$ cat config.mk
export PLATFORM = ihp-sg13g2
export DESIGN_NAME = booth_r4_mult
export DESIGN_NICKNAME = d
export VERILOG_FILES = /design/src/rtl/booth_r4_mult.sv
export SDC_FILE = /design/constraint.sdc
export NUM_CORES = 1
export LEC_CHECK = 0
export BUFFER_PORTS_ARGS = -buffer_cell sg13g2_buf_2
export CORE_MARGIN = 18
export CORE_UTILIZATION = 56
export CTS_CLUSTER_DIAMETER = 50
export DETAILED_ROUTE_END_ITERATION = 8
export HOLD_SLACK_MARGIN = 0.02
export PLACE_DENSITY = 0.8
export SLEW_MARGIN = 40
export SYNTH_ARGS = -nofsm -noshare
export SYNTH_HDL_FRONTEND = slang
export SYNTH_SLANG_ARGS = --single-unit
$ cat constraint.sdc
create_clock -name clk -period 2.68 [get_ports clk]
set_input_delay 0 -clock clk [delete_from_list [all_inputs] [get_ports clk]]
set_output_delay 0 -clock clk [all_outputs]
set_load 0.03 [all_outputs]
$ cat src/rtl/booth_r4_mult.sv
// Sequential radix-4 Booth multiplier that retires one digit per cycle.
// It handles signed or unsigned operands and keeps an IDLE/RUN/DONE handshake.
module booth_r4_mult #(
    parameter int WIDTH = 16
) (
    input  logic                 clk,
    input  logic                 rst,
    input  logic                 start,
    input  logic                 tc,
    input  logic [WIDTH-1:0]     multiplicand,
    input  logic [WIDTH-1:0]     multiplicator,
    output logic                 busy,
    output logic                 done,
    output logic [2*WIDTH-1:0]   product,
    output logic                 op,
    output logic [1:0]           mux
);
    localparam int unsigned EW = WIDTH + 2;
    localparam int unsigned AW = 2 * WIDTH + 4;
    localparam int unsigned CW = $clog2(WIDTH / 2 + 2);

    typedef enum logic [1:0] {IDLE, RUN, DONE} state_t;

    state_t          state, state_n;
    logic [AW-1:0]   acc, acc_n, xs, addend;
    logic [EW:0]     ys;
    logic [CW-1:0]   cnt, cnt_last;
    logic            tc_r, accept, last, sx, sy;

    assign accept   = start && (state != RUN);
    assign cnt_last = tc_r ? CW'(WIDTH / 2 - 1) : CW'(WIDTH / 2);
    assign last     = (cnt == cnt_last);
    assign sx       = tc & multiplicand[WIDTH-1];
    assign sy       = tc & multiplicator[WIDTH-1];
    assign busy     = (state == RUN);
    assign done     = (state == DONE);

    always_ff @(posedge clk) begin
        if (rst) state <= IDLE;
        else     state <= state_n;
    end

    always_comb begin
        state_n = state;
        case (state)
            IDLE:    if (start) state_n = RUN;
            RUN:     if (last) state_n = DONE;
            DONE:    state_n = start ? RUN : IDLE;
            default: state_n = IDLE;
        endcase
    end

    // Booth digit decode from the low triplet of the shifting multiplicator
    always_comb begin
        op  = 1'b0;
        mux = 2'b00;
        if (state == RUN) begin
            case (ys[2:0])
                3'b001, 3'b010: mux = 2'b01;
                3'b011:         mux = 2'b10;
                3'b100:         begin op = 1'b1; mux = 2'b10; end
                3'b101, 3'b110: begin op = 1'b1; mux = 2'b01; end
                3'b111:         op = 1'b1;
                default:        mux = 2'b00;
            endcase
        end
    end

    // xs already carries the 4^i weight; subtraction is invert plus carry-in
    always_comb begin
        case (mux)
            2'b01:   addend = xs;
            2'b10:   addend = {xs[AW-2:0], 1'b0};
            default: addend = '0;
        endcase
        acc_n = acc + (op ? ~addend : addend) + AW'(op);
    end

    always_ff @(posedge clk) begin
        if (rst) begin
            acc     <= '0;
            xs      <= '0;
            ys      <= '0;
            cnt     <= '0;
            tc_r    <= 1'b0;
            product <= '0;
        end else if (accept) begin
            acc  <= '0;
            xs   <= {{(AW-WIDTH){sx}}, multiplicand};
            ys   <= {{2{sy}}, multiplicator, 1'b0};
            cnt  <= '0;
            tc_r <= tc;
        end else if (state == RUN) begin
            acc <= acc_n;
            xs  <= xs << 2;
            ys  <= ys >> 2;
            if (last) product <= acc_n[2*WIDTH-1:0];
            else      cnt     <= cnt + CW'(1);
        end
    end
endmodule
==> After elaboration in Yosys (flattened, before gate mapping) <==
Index checks and enable logic that the tools add are counted.
{ "word_totals": {"in_bits": 36, "output_inout_bits": 37, "ff_bits": 130, "word_cells": 56} }
{ "op_classes": {"n_eq_ne": 15, "muxes": 15, "reduce_logical": 10, "bitwise": 5, "addsub": 3} }
{ "op_table": {"columns": ["operator", "count"], "rows": [
  ["$mux W36", 3],
  ["$pmux W36 S2", 1],
  ["$mux W19", 2],
  ["$add A36 B1 Y36", 1],
  ["$add A36 B36 Y36", 1],
  ["$not A36 Y36", 1],
  ["$eq A3 B3 Y1 const B", 4],
  ["$reduce_or A4 Y1", 2],
  ["$eq A3 B2 Y1 const B", 2],
  ["$mux W2", 3],
  ["$pmux W2 S3", 1],
  ["$add A4 B1 Y4 const B", 1],
  ["$eq A2 B1 Y1 const B", 2],
  ["$eq A2 B2 Y1 const B", 2],
  ["$eq A4 B4 Y1", 1],
  ["$mux W4", 1],
  ["$ne A2 B1 Y1 const B", 2],
  ["$pmux W2 S2", 1],
  ["$reduce_and A2 Y1", 2],
  ["$reduce_or A2 Y1", 2],
  ["$eq A3 B1 Y1 const B", 1],
  ["$mux W1", 3],
  ["$reduce_and A3 Y1", 1],
  ["$and A1 B1 Y1", 2],
  ["5 further kinds", 6]
]} }

==> Depth between registers and ports, before layout <==
Gate-level depths: netlist of the first run.
{ "logic_depth": {"word_depth": 10, "mapped_depth": 20} }

==> Worst setup path after synthesis of the first run <==
Ideal clock, no wire load.
{ "synth_path": {"path_type": "reg2reg", "from": "register ys[1]", "to": "register acc[26]", "path_buffers": 5, "t_arrival_ns": 2.390, "path_stages_with_launch": 20, "t_required_ns": 2.556, "setup_slack_ns": 0.166, "cell_sequence": "dfrbpq_1 buf_16 nor2b_2 mux2_1 buf_2 nand2b_1 a221oi_1 buf_2 xnor2_1 nor4_1 nand4_1 nand4_1 buf_4 a21o_1 a221oi_1 or2_1 buf_8 a221oi_1 o21ai_1 a21oi_2"} }
{ "synth_via": {"elab_chain_len": 10, "word_cells_on_any_way": 21, "cone_classes": "2 x add/sub; 9 x eq/ne; 6 x mux; 1 x bitwise; 3 x reduce/logical"} }
{ "synth_lines": {"columns": ["item", "line", "source"], "rows": [
  ["start: declaration", "26", "logic [EW:0] ys;"],
  ["start signal: assignment", "90", "ys <= {{2{sy}}, multiplicator, 1'b0};"],
  ["start signal: assignment", "96", "ys <= ys >> 2;"],
  ["$eq A3 B3 Y1, or another cell as far along", "58", "case (ys[2:0])"],
  ["$reduce_or A4 Y1 (no line) or $reduce_or A2 Y1 (tied branches)", null, null],
  ["$pmux W2 S2", "58", null],
  ["$mux W2", "57", "if (state == RUN) begin"],
  ["$eq A2 B2 Y1 or $eq A2 B1 Y1 (tied branches)", "71", "case (mux)"],
  ["$pmux W36 S2", "71", null],
  ["$not A36 Y36", "76", "acc_n = acc + (op ? ~addend : addend) + AW'(op);"],
  ["$mux W36", "76", null],
  ["$add A36 B36 Y36", "76", null],
  ["$add A36 B1 Y36 *", "76", null],
  ["end signal: assignment", "94", "acc <= acc_n;"],
  ["end: declaration", "25", "logic [AW-1:0] acc, acc_n, xs, addend;"]
]} }
Every way passes the cells marked *; elsewhere a longest branch is shown, timed or not.
A chain may end at the register's enable or synchronous reset.

==> Worst setup path after layout of the first run <==
{ "layout_path": {"from": "register state[0]", "to": "register product[31]"} }
{ "layout_via": {"elab_chain_len": 8, "word_cells_on_any_way": 14, "cone_classes": "2 x add/sub; 4 x eq/ne; 4 x mux; 2 x bitwise; 2 x reduce/logical"} }
{ "layout_lines": {"columns": ["item", "line", "source"], "rows": [
  ["start: declaration", "24", "state_t state, state_n;"],
  ["start signal: assignment", "40", "else state <= state_n;"],
  ["$eq A2 B1 Y1", "57, 93", null],
  ["$mux W2", "57", null],
  ["$eq A2 B2 Y1 or $eq A2 B1 Y1 (tied branches)", "71", null],
  ["$pmux W36 S2", "71", null],
  ["$not A36 Y36", "76", null],
  ["$mux W36", "76", null],
  ["$add A36 B36 Y36", "76", null],
  ["$add A36 B1 Y36", "76", null],
  ["end signal: assignment", "97", "if (last) product <= acc_n[2*WIDTH-1:0];"],
  ["end: declaration", "14", "output logic [2*WIDTH-1:0] product,"]
]} }
Several ways; a longest one is shown, not always the timed one.

==> reports/metrics.yaml, run 1 <==
run_status:
  outcome: "finished, violations left"
  violations: "max-fanout violations, negative setup slack"
cells_and_area:
  area_growth_syn_to_layout_pct: 29.1
  nets: 1591
  layout_commonest_cell: "buf_1"
  regArea_um2: 5930
  multi_input_area_um2: 9110
  drive_above_1_share_pct: 12.9
  most-common-layout-cells: "buf_1, nor2_1, tiehi"
  fillers: 1285
  n_antenna_cell: 0
drt:
  antenna_left: 0
  wl_metal2_mm: 20.1
  vias: 9639
  vias_per_cell: 6.18
  dr.first_iter.drc_count: 676
  drt-total-wl_mm: 37.3
  top_layer_used: "Metal5"
  wl_per_cell_um: 23.9
  metal3_length_mm: 14.1
  drc_errors: 0
  dr.pass1.iters: 5
  wl_metal4_mm: 3.01
floorplan:
  die_y_um: 205
  start_util_pct: 57.1
  fp-row-count: 44
  fp.coreArea_um2: 28100
  io_pins: 73
  tap_cells: 0
  die_w_um: 205
  die_area_um2: 42100
hold_path:
  holdPathEnd: "product[1]"
  hp-start: "rst"
  min_path_cells: 3
  hp-class: "input pin to flip-flop"
pwr:
  max-vdd-ir-drop_v: 0.00679
  finalPower_w: 0.00575
  total_leakage_power_nw: 603
  power_density_nw_per_um2: 278
timing:
  drv_slew: 0
  worst_slew_pin_slew_ps: 369
  tns_ps: -4.58
  relSlewSlack_pct: 85.3
  clock_skew_ps: 13.2
  fin_ws_ps: -4.58
  min_period_ps: 2680
  setup_viol: 1
  rsz0062_at_grt: "true"
  max_clock_freq_mhz: 372
  finalCritPeriodShare_pct: 100
  drv_fanout: 1
  hold_viol: 0
clock_network:
  clockBufferDepth: 3
  cts_made_buffers: 49
  htree_levels: 5
  tritoncts: "done"
  clk_pin_slew_ps: 20
  cts_num_sinks: 121
  cts_root_buf: "buf_8"
  worstSkewPairLatency_ps: 380
run:
  maxCapViolCount: 0
worst_setup_path:
  path_max_fanout: 7
  cp.arrival_ps: 2930
  crit_type: "flip-flop to flip-flop"
  crit_required_ps: 2930
  r2r-end: "product[31]"
  worst_r2r_path_depth: 19
  worstReg2RegStart: "state[0]"
  start_kind: "flip-flop"
  r2r_setup_slack_ps: -5
  crit_path_end_kind: "flip-flop"
global_routing:
  grt_pass1_wl_mm: 58.0
  grt_overflow: 0
  track_usage_pct: 11.6
  antenna_found_initial: 0
  grt_pass1_vias: 8960
  grt_max_degree: 17
place:
  placement.io_buffers: 72
  dp_hpwl_mm: 26.8
  post-place-ws_ps: -130
  gp_congestion: 0.482
synth:
  yosysTopAreaCell: "dfrbpq_1"
  synth-seq-cells: 121
  yosys_warnings: 1
  synth_cells: 1160
  ys_top_cells_by_area: "dfrbpq_1, nor2_1, a21oi_1"
  synth_cell_types: 36
  netlist_area_um2: 16000
  avgSynthCellArea_um2: 13.8
  synth_top_cell_area_share_pct: 37.0
  ys_seq_area_share_pct: 37.0
  ys.flop_type: "dfrbpq_1"
-- final cells by class --
| class | instances | share of cell area (%) |
|---|---|---|
| multi-input cells | 898 | 44.0 |
| flip-flops and latches | 121 | 28.7 |
| repair buffers | 330 | 14.7 |
| clock buffers | 49 | 7.26 |
| tie cells | 121 | 4.24 |
| inverters | 34 | 0.903 |
| clock inverters | 7 | 0.184 |
-- registers in the layout, indices dropped and copies added (netlist names) --
name	count
ys	18
product	32
tc_r	1
xs	32
acc	32
cnt	4
state	2
-- stage by stage --
step	util (%)	instances	hold WS, ps	cell area (um^2)
finish	73.7	1560	191	20700
global route	73.7	1560	190	20700
CTS	71.6	1519	171	20100
detailed placement	63.7	1421	192	17900
global placement	63.7	1420	187	17900
floorplan	-	1280	109	16900
-- worst max-delay path, cell delays in order (launching register included) --
cell and delay, ps:
dfrbpq_1 190, buf_2 100, nand3b_1 120, inv_1 90, buf_1 170, buf_1 170, and2_1 120, a221oi_1 60
buf_2 110, xnor2_1 140, nor3_1 130, nand4_1 190, nor3_1 190, a221oi_1 80, buf_2 120, o21ai_1 80
nand4_1 160, nand3_1 100, mux2_1 200, nor2_2 50
-- cells by family (layout without fill, tap and decap cells) --
logic type | after synthesis | after routing | share of synthesized area [%]
mux | 28 | 28 | 3.17
compound gates | 266 | 266 | 17.0
xor+xnor | 78 | 78 | 7.06
simple gates | 526 | 526 | 28.3
other cells | 1 | 121 | 0.0453
buf+inv | 140 | 420 | 7.48
flops | 121 | 121 | 37.0
-- cells in the mapped netlist (all sizes together) (28+ instances only) --
library cell / n
a21oi: 98
a221oi: 28
a22oi: 34
and2: 40
buf: 106
dfrbpq: 121
inv: 34
mux2: 28
nand2: 80
nand3: 37
nor2: 180
nor3: 68
o21ai: 79
xnor2: 57
-- worst max path at each step --
stage | from | end | slack (ps) | cells past startpoint
4_1_cts | ys[1] | product[31] | 20 | 19
3_3_place_gp | ys[0] | product[26] | 70 | 17
3_5_place_dp | ys[1] | acc[30] | -130 | 20
5_1_grt | ys[1] | product[30] | -210 | 19
6_report | state[0] | product[31] | -5 | 19
2_1_floorplan | ys[1] | acc[26] | 170 | 19
-- layer usage --
layer   vias up  global-route usage (%)
Metal1     4750                       -
Metal4        9                   0.402
Metal2     4362                    32.3
Metal5        -                       0
Metal3      518                    15.7
-- power by group --
part           switching [W]  internal [W]
registers          0.0000652       0.00255
clock network       0.000722       0.00177
logic               0.000363      0.000276
total                0.00115       0.00460
-- repair_timing --
| action | in CTS | in global routing |
|---|---|---|
| hold endpoints to repair | 49 | 0 |
| setup endpoints to repair | 20 | 28 |
| pin swaps | 7 | 59 |
| hold buffers | 37 | 0 |
| resized for setup | 7 | 48 |
| cloned | 0 | 0 |
| setup buffers | 5 | 41 |
Power figures use the tool's default switching activity.
==> run 2: changes to the inputs <==
--- a/config.mk
+++ b/config.mk
@@ -6,6 +6,7 @@
 export NUM_CORES = 1
 export LEC_CHECK = 0
 export BUFFER_PORTS_ARGS = -buffer_cell sg13g2_buf_2
+export CORE_ASPECT_RATIO = 0.5
 export CORE_MARGIN = 18
 export CORE_UTILIZATION = 56
 export CTS_CLUSTER_DIAMETER = 50
==> reports/metrics.yaml, run 2 (synthesis gave the netlist of run 1 again) <==
run_status:
  outcome: "finished, violations left"
  violations: "max-fanout violations, negative setup slack"
drt:
  antenna_left: 0
  dr.first_iter.drc_count: 765
  wl_per_cell_um: 24.6
  vias_per_cell: 6.34
  vias: 9910
  drt-total-wl_mm: 38.5
  dr.pass1.iters: 5
  drc_errors: 0
timing:
  setup_viol: 21
  worst_slew_pin_slew_ps: 529
  tns_ps: -1460
  relSlewSlack_pct: 78.9
  rsz0062_at_grt: "true"
  hold_viol: 0
  min_period_ps: 2810
  clock_skew_ps: 8.48
  drv_fanout: 1
  fin_ws_ps: -132
  hold_slack_ps: 64.1
  drv_slew: 0
  max_clock_freq_mhz: 356
  finalCritPeriodShare_pct: 105
floorplan:
  io_pins: 73
  die_y_um: 156
  start_util_pct: 57.2
  fp.coreArea_um2: 28000
  die_w_um: 275
  die_area_um2: 42900
  tap_cells: 0
  fp-row-count: 31
pwr:
  total_leakage_power_nw: 618
  max-vdd-ir-drop_v: 0.00563
  power.share.switching_pct: 20.6
  p_int_w: 0.00460
  clock_power_share_pct: 43.7
  power_density_nw_per_um2: 279
  p_sw_w: 0.00119
  finalPower_w: 0.00579
  seqPwrFrac_pct: 45.1
  p_comb_share_pct: 11.2
worst_setup_path:
  worst_r2r_path_depth: 19
  r2r-end: "product[30]"
  cp-startpoint: "ys[1]"
  crit_required_ps: 2920
  worstReg2RegStart: "ys[1]"
  path_max_fanout: 7
  start_kind: "flip-flop"
  r2r_setup_slack_ps: -130
  crit_type: "flip-flop to flip-flop"
  cp.arrival_ps: 3050
  crit_path_end_kind: "flip-flop"
clock_network:
  htree_levels: 5
  cts_num_sinks: 121
  clk_pin_slew_ps: 30
  worstSkewPairLatency_ps: 360
  cts_root_buf: "buf_8"
  cts_made_buffers: 49
  clockBufferDepth: 3
  tritoncts: "done"
cells_and_area:
  n_antenna_cell: 0
  layout.cells.non_filler: 1564
  layout_commonest_cell: "buf_1"
  nets: 1595
  drive_above_1_share_pct: 13.7
  fillers: 1144
  multi_input_area_um2: 9120
  regArea_um2: 5930
  most-common-layout-cells: "buf_1, nor2_1, tiehi"
  area_growth_syn_to_layout_pct: 29.5
  reg.largest.list: "acc: 32 flops, product: 32 flops, xs: 32 flops"
place:
  dpl.cell_count: 1411
  post-place-ws_ps: -54.9
  placement.io_buffers: 72
  dp_hpwl_mm: 26.0
  gp_congestion: 0.468
global_routing:
  grt_max_degree: 17
  use_metal4_pct: 0.373
  grt.busiest_layer: "Metal2"
  globalRoutemetal2Util_pct: 30.2
  grt_pass1_vias: 8945
  grt_overflow: 0
  grt_pass1_wl_mm: 58.1
  track_usage_pct: 11.1
  gr-usage-metal3_pct: 15.9
  antenna_found_initial: 0
hold_path:
  holdPathEnd: "xs[25]"
  hp-start: "start"
  hp-class: "input pin to flip-flop"
  min_path_cells: 4
run:
  maxCapViolCount: 0
==> run 2: cell types whose count changed in the layout (fill, tap and decap cells not counted), moves of 2 or more <==
cell     previous run  this run
a21oi_1            90        86
nand2_1            79        77
buf_4               4         7
nand2_2             1         3
a21oi_2             8        12
buf_1             188       179
buf_2              95       104
==> run 2: timing repair <==
item | 4_1_cts | 5_1_grt
hold endpoints to repair | 39 | 0
hold buffers | 38 | 0
pin swaps | 12 | 48
setup endpoints to repair | 19 | 31
gates resized for setup | 10 | 58
setup buffers | 10 | 49
==> run 2: area by class of cell <==
class	count	share of cell area, %
multi-input cells	898	43.9
flip-flops and latches	121	28.6
repair buffers	334	15.0
clock buffers	49	7.24
tie cells	121	4.23
inverters	34	0.900
clock inverters	7	0.184
==> run 2: routing by layer <==
| layer | share of wire, % | wire [um] |
|---|---|---|
| Metal5 | 0.14 | 54 |
| Metal2 | 51 | 19800 |
| Metal3 | 40 | 15300 |
| Metal4 | 8.7 | 3350 |
==> run 2: power groups by stage <==
stage / Combinational [W] / Sequential, W / Clock [W]
detailed placement: 0.000530 / 0.00263 / 0
global placement: 0.000511 / 0.00262 / 0
finish: 0.000647 / 0.00261 / 0.00253
floorplan: 0.000430 / 0.00259 / 0
global route: 0.000703 / 0.00262 / 0.00263
CTS: 0.000579 / 0.00261 / 0.00253
==> run 2: how the worst max path moves through the flow <==
| stage | end | slack, ps | depth (start not counted) |
|---|---|---|---|
| 6_report | product[30] | -130 | 19 |
| 5_1_grt | product[26] | -230 | 18 |
| 4_1_cts | acc[26] | 5 | 16 |
| 3_5_place_dp | product[26] | -50 | 15 |
| 3_3_place_gp | product[26] | -5 | 15 |
| 2_1_floorplan | acc[26] | 170 | 19 |
==> run 2: metrics by stage <==
step,utilization [%],instance area (um^2)
final,74.1,20800
after global routing,74.1,20800
after CTS,71.7,20100
after detailed placement,63.6,17800
after global placement,63.6,17800
after floorplan,-,16900
==> run 2: worst max-delay path, stage by stage (launching register included) <==
cell	delay (ps)
dfrbpq_2	240
buf_8	100
buf_2	90
nand2b_1	90
a22oi_1	150
and4_1	210
nor2_2	50
a221oi_1	230
nand4_1	200
nand4_1	110
buf_1	100
nand3_1	90
buf_4	100
a221oi_1	240
buf_1	160
a21oi_1	80
o21ai_1	160
buf_1	110
and4_1	150
nor4_2	40
==> run 3: changes to the inputs <==
--- a/config.mk
+++ b/config.mk
@@ -13,6 +13,7 @@
 export DETAILED_ROUTE_END_ITERATION = 8
 export HOLD_SLACK_MARGIN = 0.02
 export PLACE_DENSITY = 0.8
+export SKIP_CTS_REPAIR_TIMING = 1
 export SLEW_MARGIN = 40
 export SYNTH_ARGS = -nofsm -noshare
 export SYNTH_HDL_FRONTEND = slang
==> constraint.sdc (replaced) <==
create_clock -name clk -period 2.68 [get_ports clk]
set_input_delay 0 -clock clk [delete_from_list [all_inputs] [get_ports clk]]
set_output_delay 0 -clock clk [all_outputs]
set_load 0.02 [all_outputs]
==> reports/metrics.yaml, run 3 (synthesis gave the netlist of run 1 again) <==
drt:
  vias: 9803
  wl_per_cell_um: 24.7
  wl_metal4_mm: 3.65
  wl_metal2_mm: 19.3
  top_layer_used: "Metal5"
  dr.pass1.iters: 5
  vias_per_cell: 6.32
  drc_errors: 0
  metal3_length_mm: 15.2
  drt-total-wl_mm: 38.3
  dr.first_iter.drc_count: 855
  antenna_left: 0
global_routing:
  antenna_found_initial: 0
  grt_overflow: 0
  grt_max_degree: 17
  grt_pass1_wl_mm: 53.9
  track_usage_pct: 10.3
  grt_pass1_vias: 8490
timing:
  drv_fanout: 1
  min_period_ps: 2770
  hold_slack_ps: 49.5
  clock_skew_ps: 8.14
  tns_ps: -272
  hold_viol: 0
  worst_slew_pin_slew_ps: 587
  max_clock_freq_mhz: 361
  setup_viol: 9
  finalCritPeriodShare_pct: 103
  drv_slew: 0
  fin_ws_ps: -92.1
  relSlewSlack_pct: 76.6
  rsz0062_at_grt: "true"
cells_and_area:
  area_growth_syn_to_layout_pct: 29.2
  most-common-layout-cells: "nor2_1, buf_1, tiehi"
  reg.largest.list: "acc: 32 flops, product: 32 flops, xs: 32 flops"
  drive_above_1_share_pct: 14.4
  n_antenna_cell: 0
  nets: 1582
  layout_commonest_cell: "nor2_1"
  layout.cells.non_filler: 1551
clock_network:
  clk_pin_slew_ps: 30
  cts_made_buffers: 49
  worstSkewPairLatency_ps: 360
  htree_levels: 5
  cts_root_buf: "buf_8"
  cts_num_sinks: 121
  tritoncts: "done"
  clockBufferDepth: 3
run_status:
  violations: "max-fanout violations, negative setup slack"
  outcome: "finished, violations left"
worst_setup_path:
  worstReg2RegStart: "ys[1]"
  r2r-end: "acc[25]"
  cp-startpoint: "ys[1]"
  crit_type: "flip-flop to flip-flop"
  crit_required_ps: 2920
  worst_r2r_path_depth: 19
  cpMaxStageDelayCell: "dfrbpq_2"
  crit_path_end_kind: "flip-flop"
  path_cells: "buf_1 -> buf_2 -> nand3b_1 -> o21ai_1 -> a221oi_1 -> and2_1 -> xnor2_1 -> nor4_2 -> nand4_1 -> nand4_1 -> buf_4 -> buf_2 -> a21o_1 -> a221oi_1 -> nor3_1 -> o21ai_1 -> buf_1 -> xnor2_1 -> nor2_1"
  endpoint: "acc[25]"
  r2r_setup_slack_ps: -90
  crit_path_max_incr_delay_ps: 250
  cp.arrival_ps: 3010
  start_kind: "flip-flop"
  path_max_fanout: 7
pwr:
  total_leakage_power_nw: 624
  max-vdd-ir-drop_v: 0.00548
  power_density_nw_per_um2: 280
floorplan:
  tap_cells: 0
  io_pins: 73
  die_y_um: 156
  fp-row-count: 31
  die_area_um2: 42900
  fp.coreArea_um2: 28000
  die_w_um: 275
  start_util_pct: 57.2
place:
  gp_congestion: 0.468
  dp_hpwl_mm: 26.0
  placement.io_buffers: 72
  post-place-ws_ps: -54.9
  dpl.cell_count: 1411
run:
  maxCapViolCount: 0
hold_path:
  hp-class: "input pin to flip-flop"
run 3: changes by cell type in the layout (fill, tap and decap cells not counted), sizes merged:
cell,previous run,this run
buf,345,332
run 3: how the worst min path moves through the flow:
stage / slack, ps / to / start / cells past startpoint
4_1_cts: -190 / ys[8] / rst / 2
3_5_place_dp: 200 / ys[9] / rst / 2
2_1_floorplan: 110 / tc_r / tc / 2
6_report: 50 / xs[25] / start / 4
3_3_place_gp: 190 / ys[9] / rst / 2
5_1_grt: 50 / xs[25] / start / 4
run 3: per-layer routing:
metal	global-route usage (%)	vias up
Metal1	-	4732
Metal2	27.3	4451
Metal3	15.3	605
Metal4	0.0622	15
Metal5	0	-
run 3: worst max-delay path, delay by kind of cell, from the launching register on:
| family | cells | cell delay (ps) |
|---|---|---|
| AOI/OAI and AO/OA | 5 | 580 |
| DFF | 1 | 250 |
| buffers and inverters | 5 | 590 |
| xor gates and xnor gates | 2 | 230 |
| and+or+nand+nor | 7 | 1000 |
run 3: stage by stage:
stage / utilization, % / area (um^2) / power, W
3_5_place_dp: 63.6 / 17800 / 0.00316
3_3_place_gp: 63.6 / 17800 / 0.00313
6_report: 74.0 / 20700 / 0.00579
5_1_grt: 74.0 / 20700 / 0.00596
2_1_floorplan: - / 16900 / 0.00302
4_1_cts: 69.1 / 19400 / 0.00567
run 3: power by group:
part / internal [W] / switching (W)
Combinational: 0.000282 / 0.000366
Sequential: 0.00255 / 0.0000668
Clock: 0.00177 / 0.000757
Total: 0.00460 / 0.00119
run 3: final cells by class:
| class | instances | area (um^2) |
|---|---|---|
| timing repair buffer | 321 | 3070 |
| clock inverter | 7 | 38.1 |
| inverter | 34 | 189 |
| sequential | 121 | 5930 |
| fill | 1139 | 7290 |
| tie | 121 | 878 |
| clock buffer | 49 | 1500 |
| multi-input combinational | 898 | 9100 |
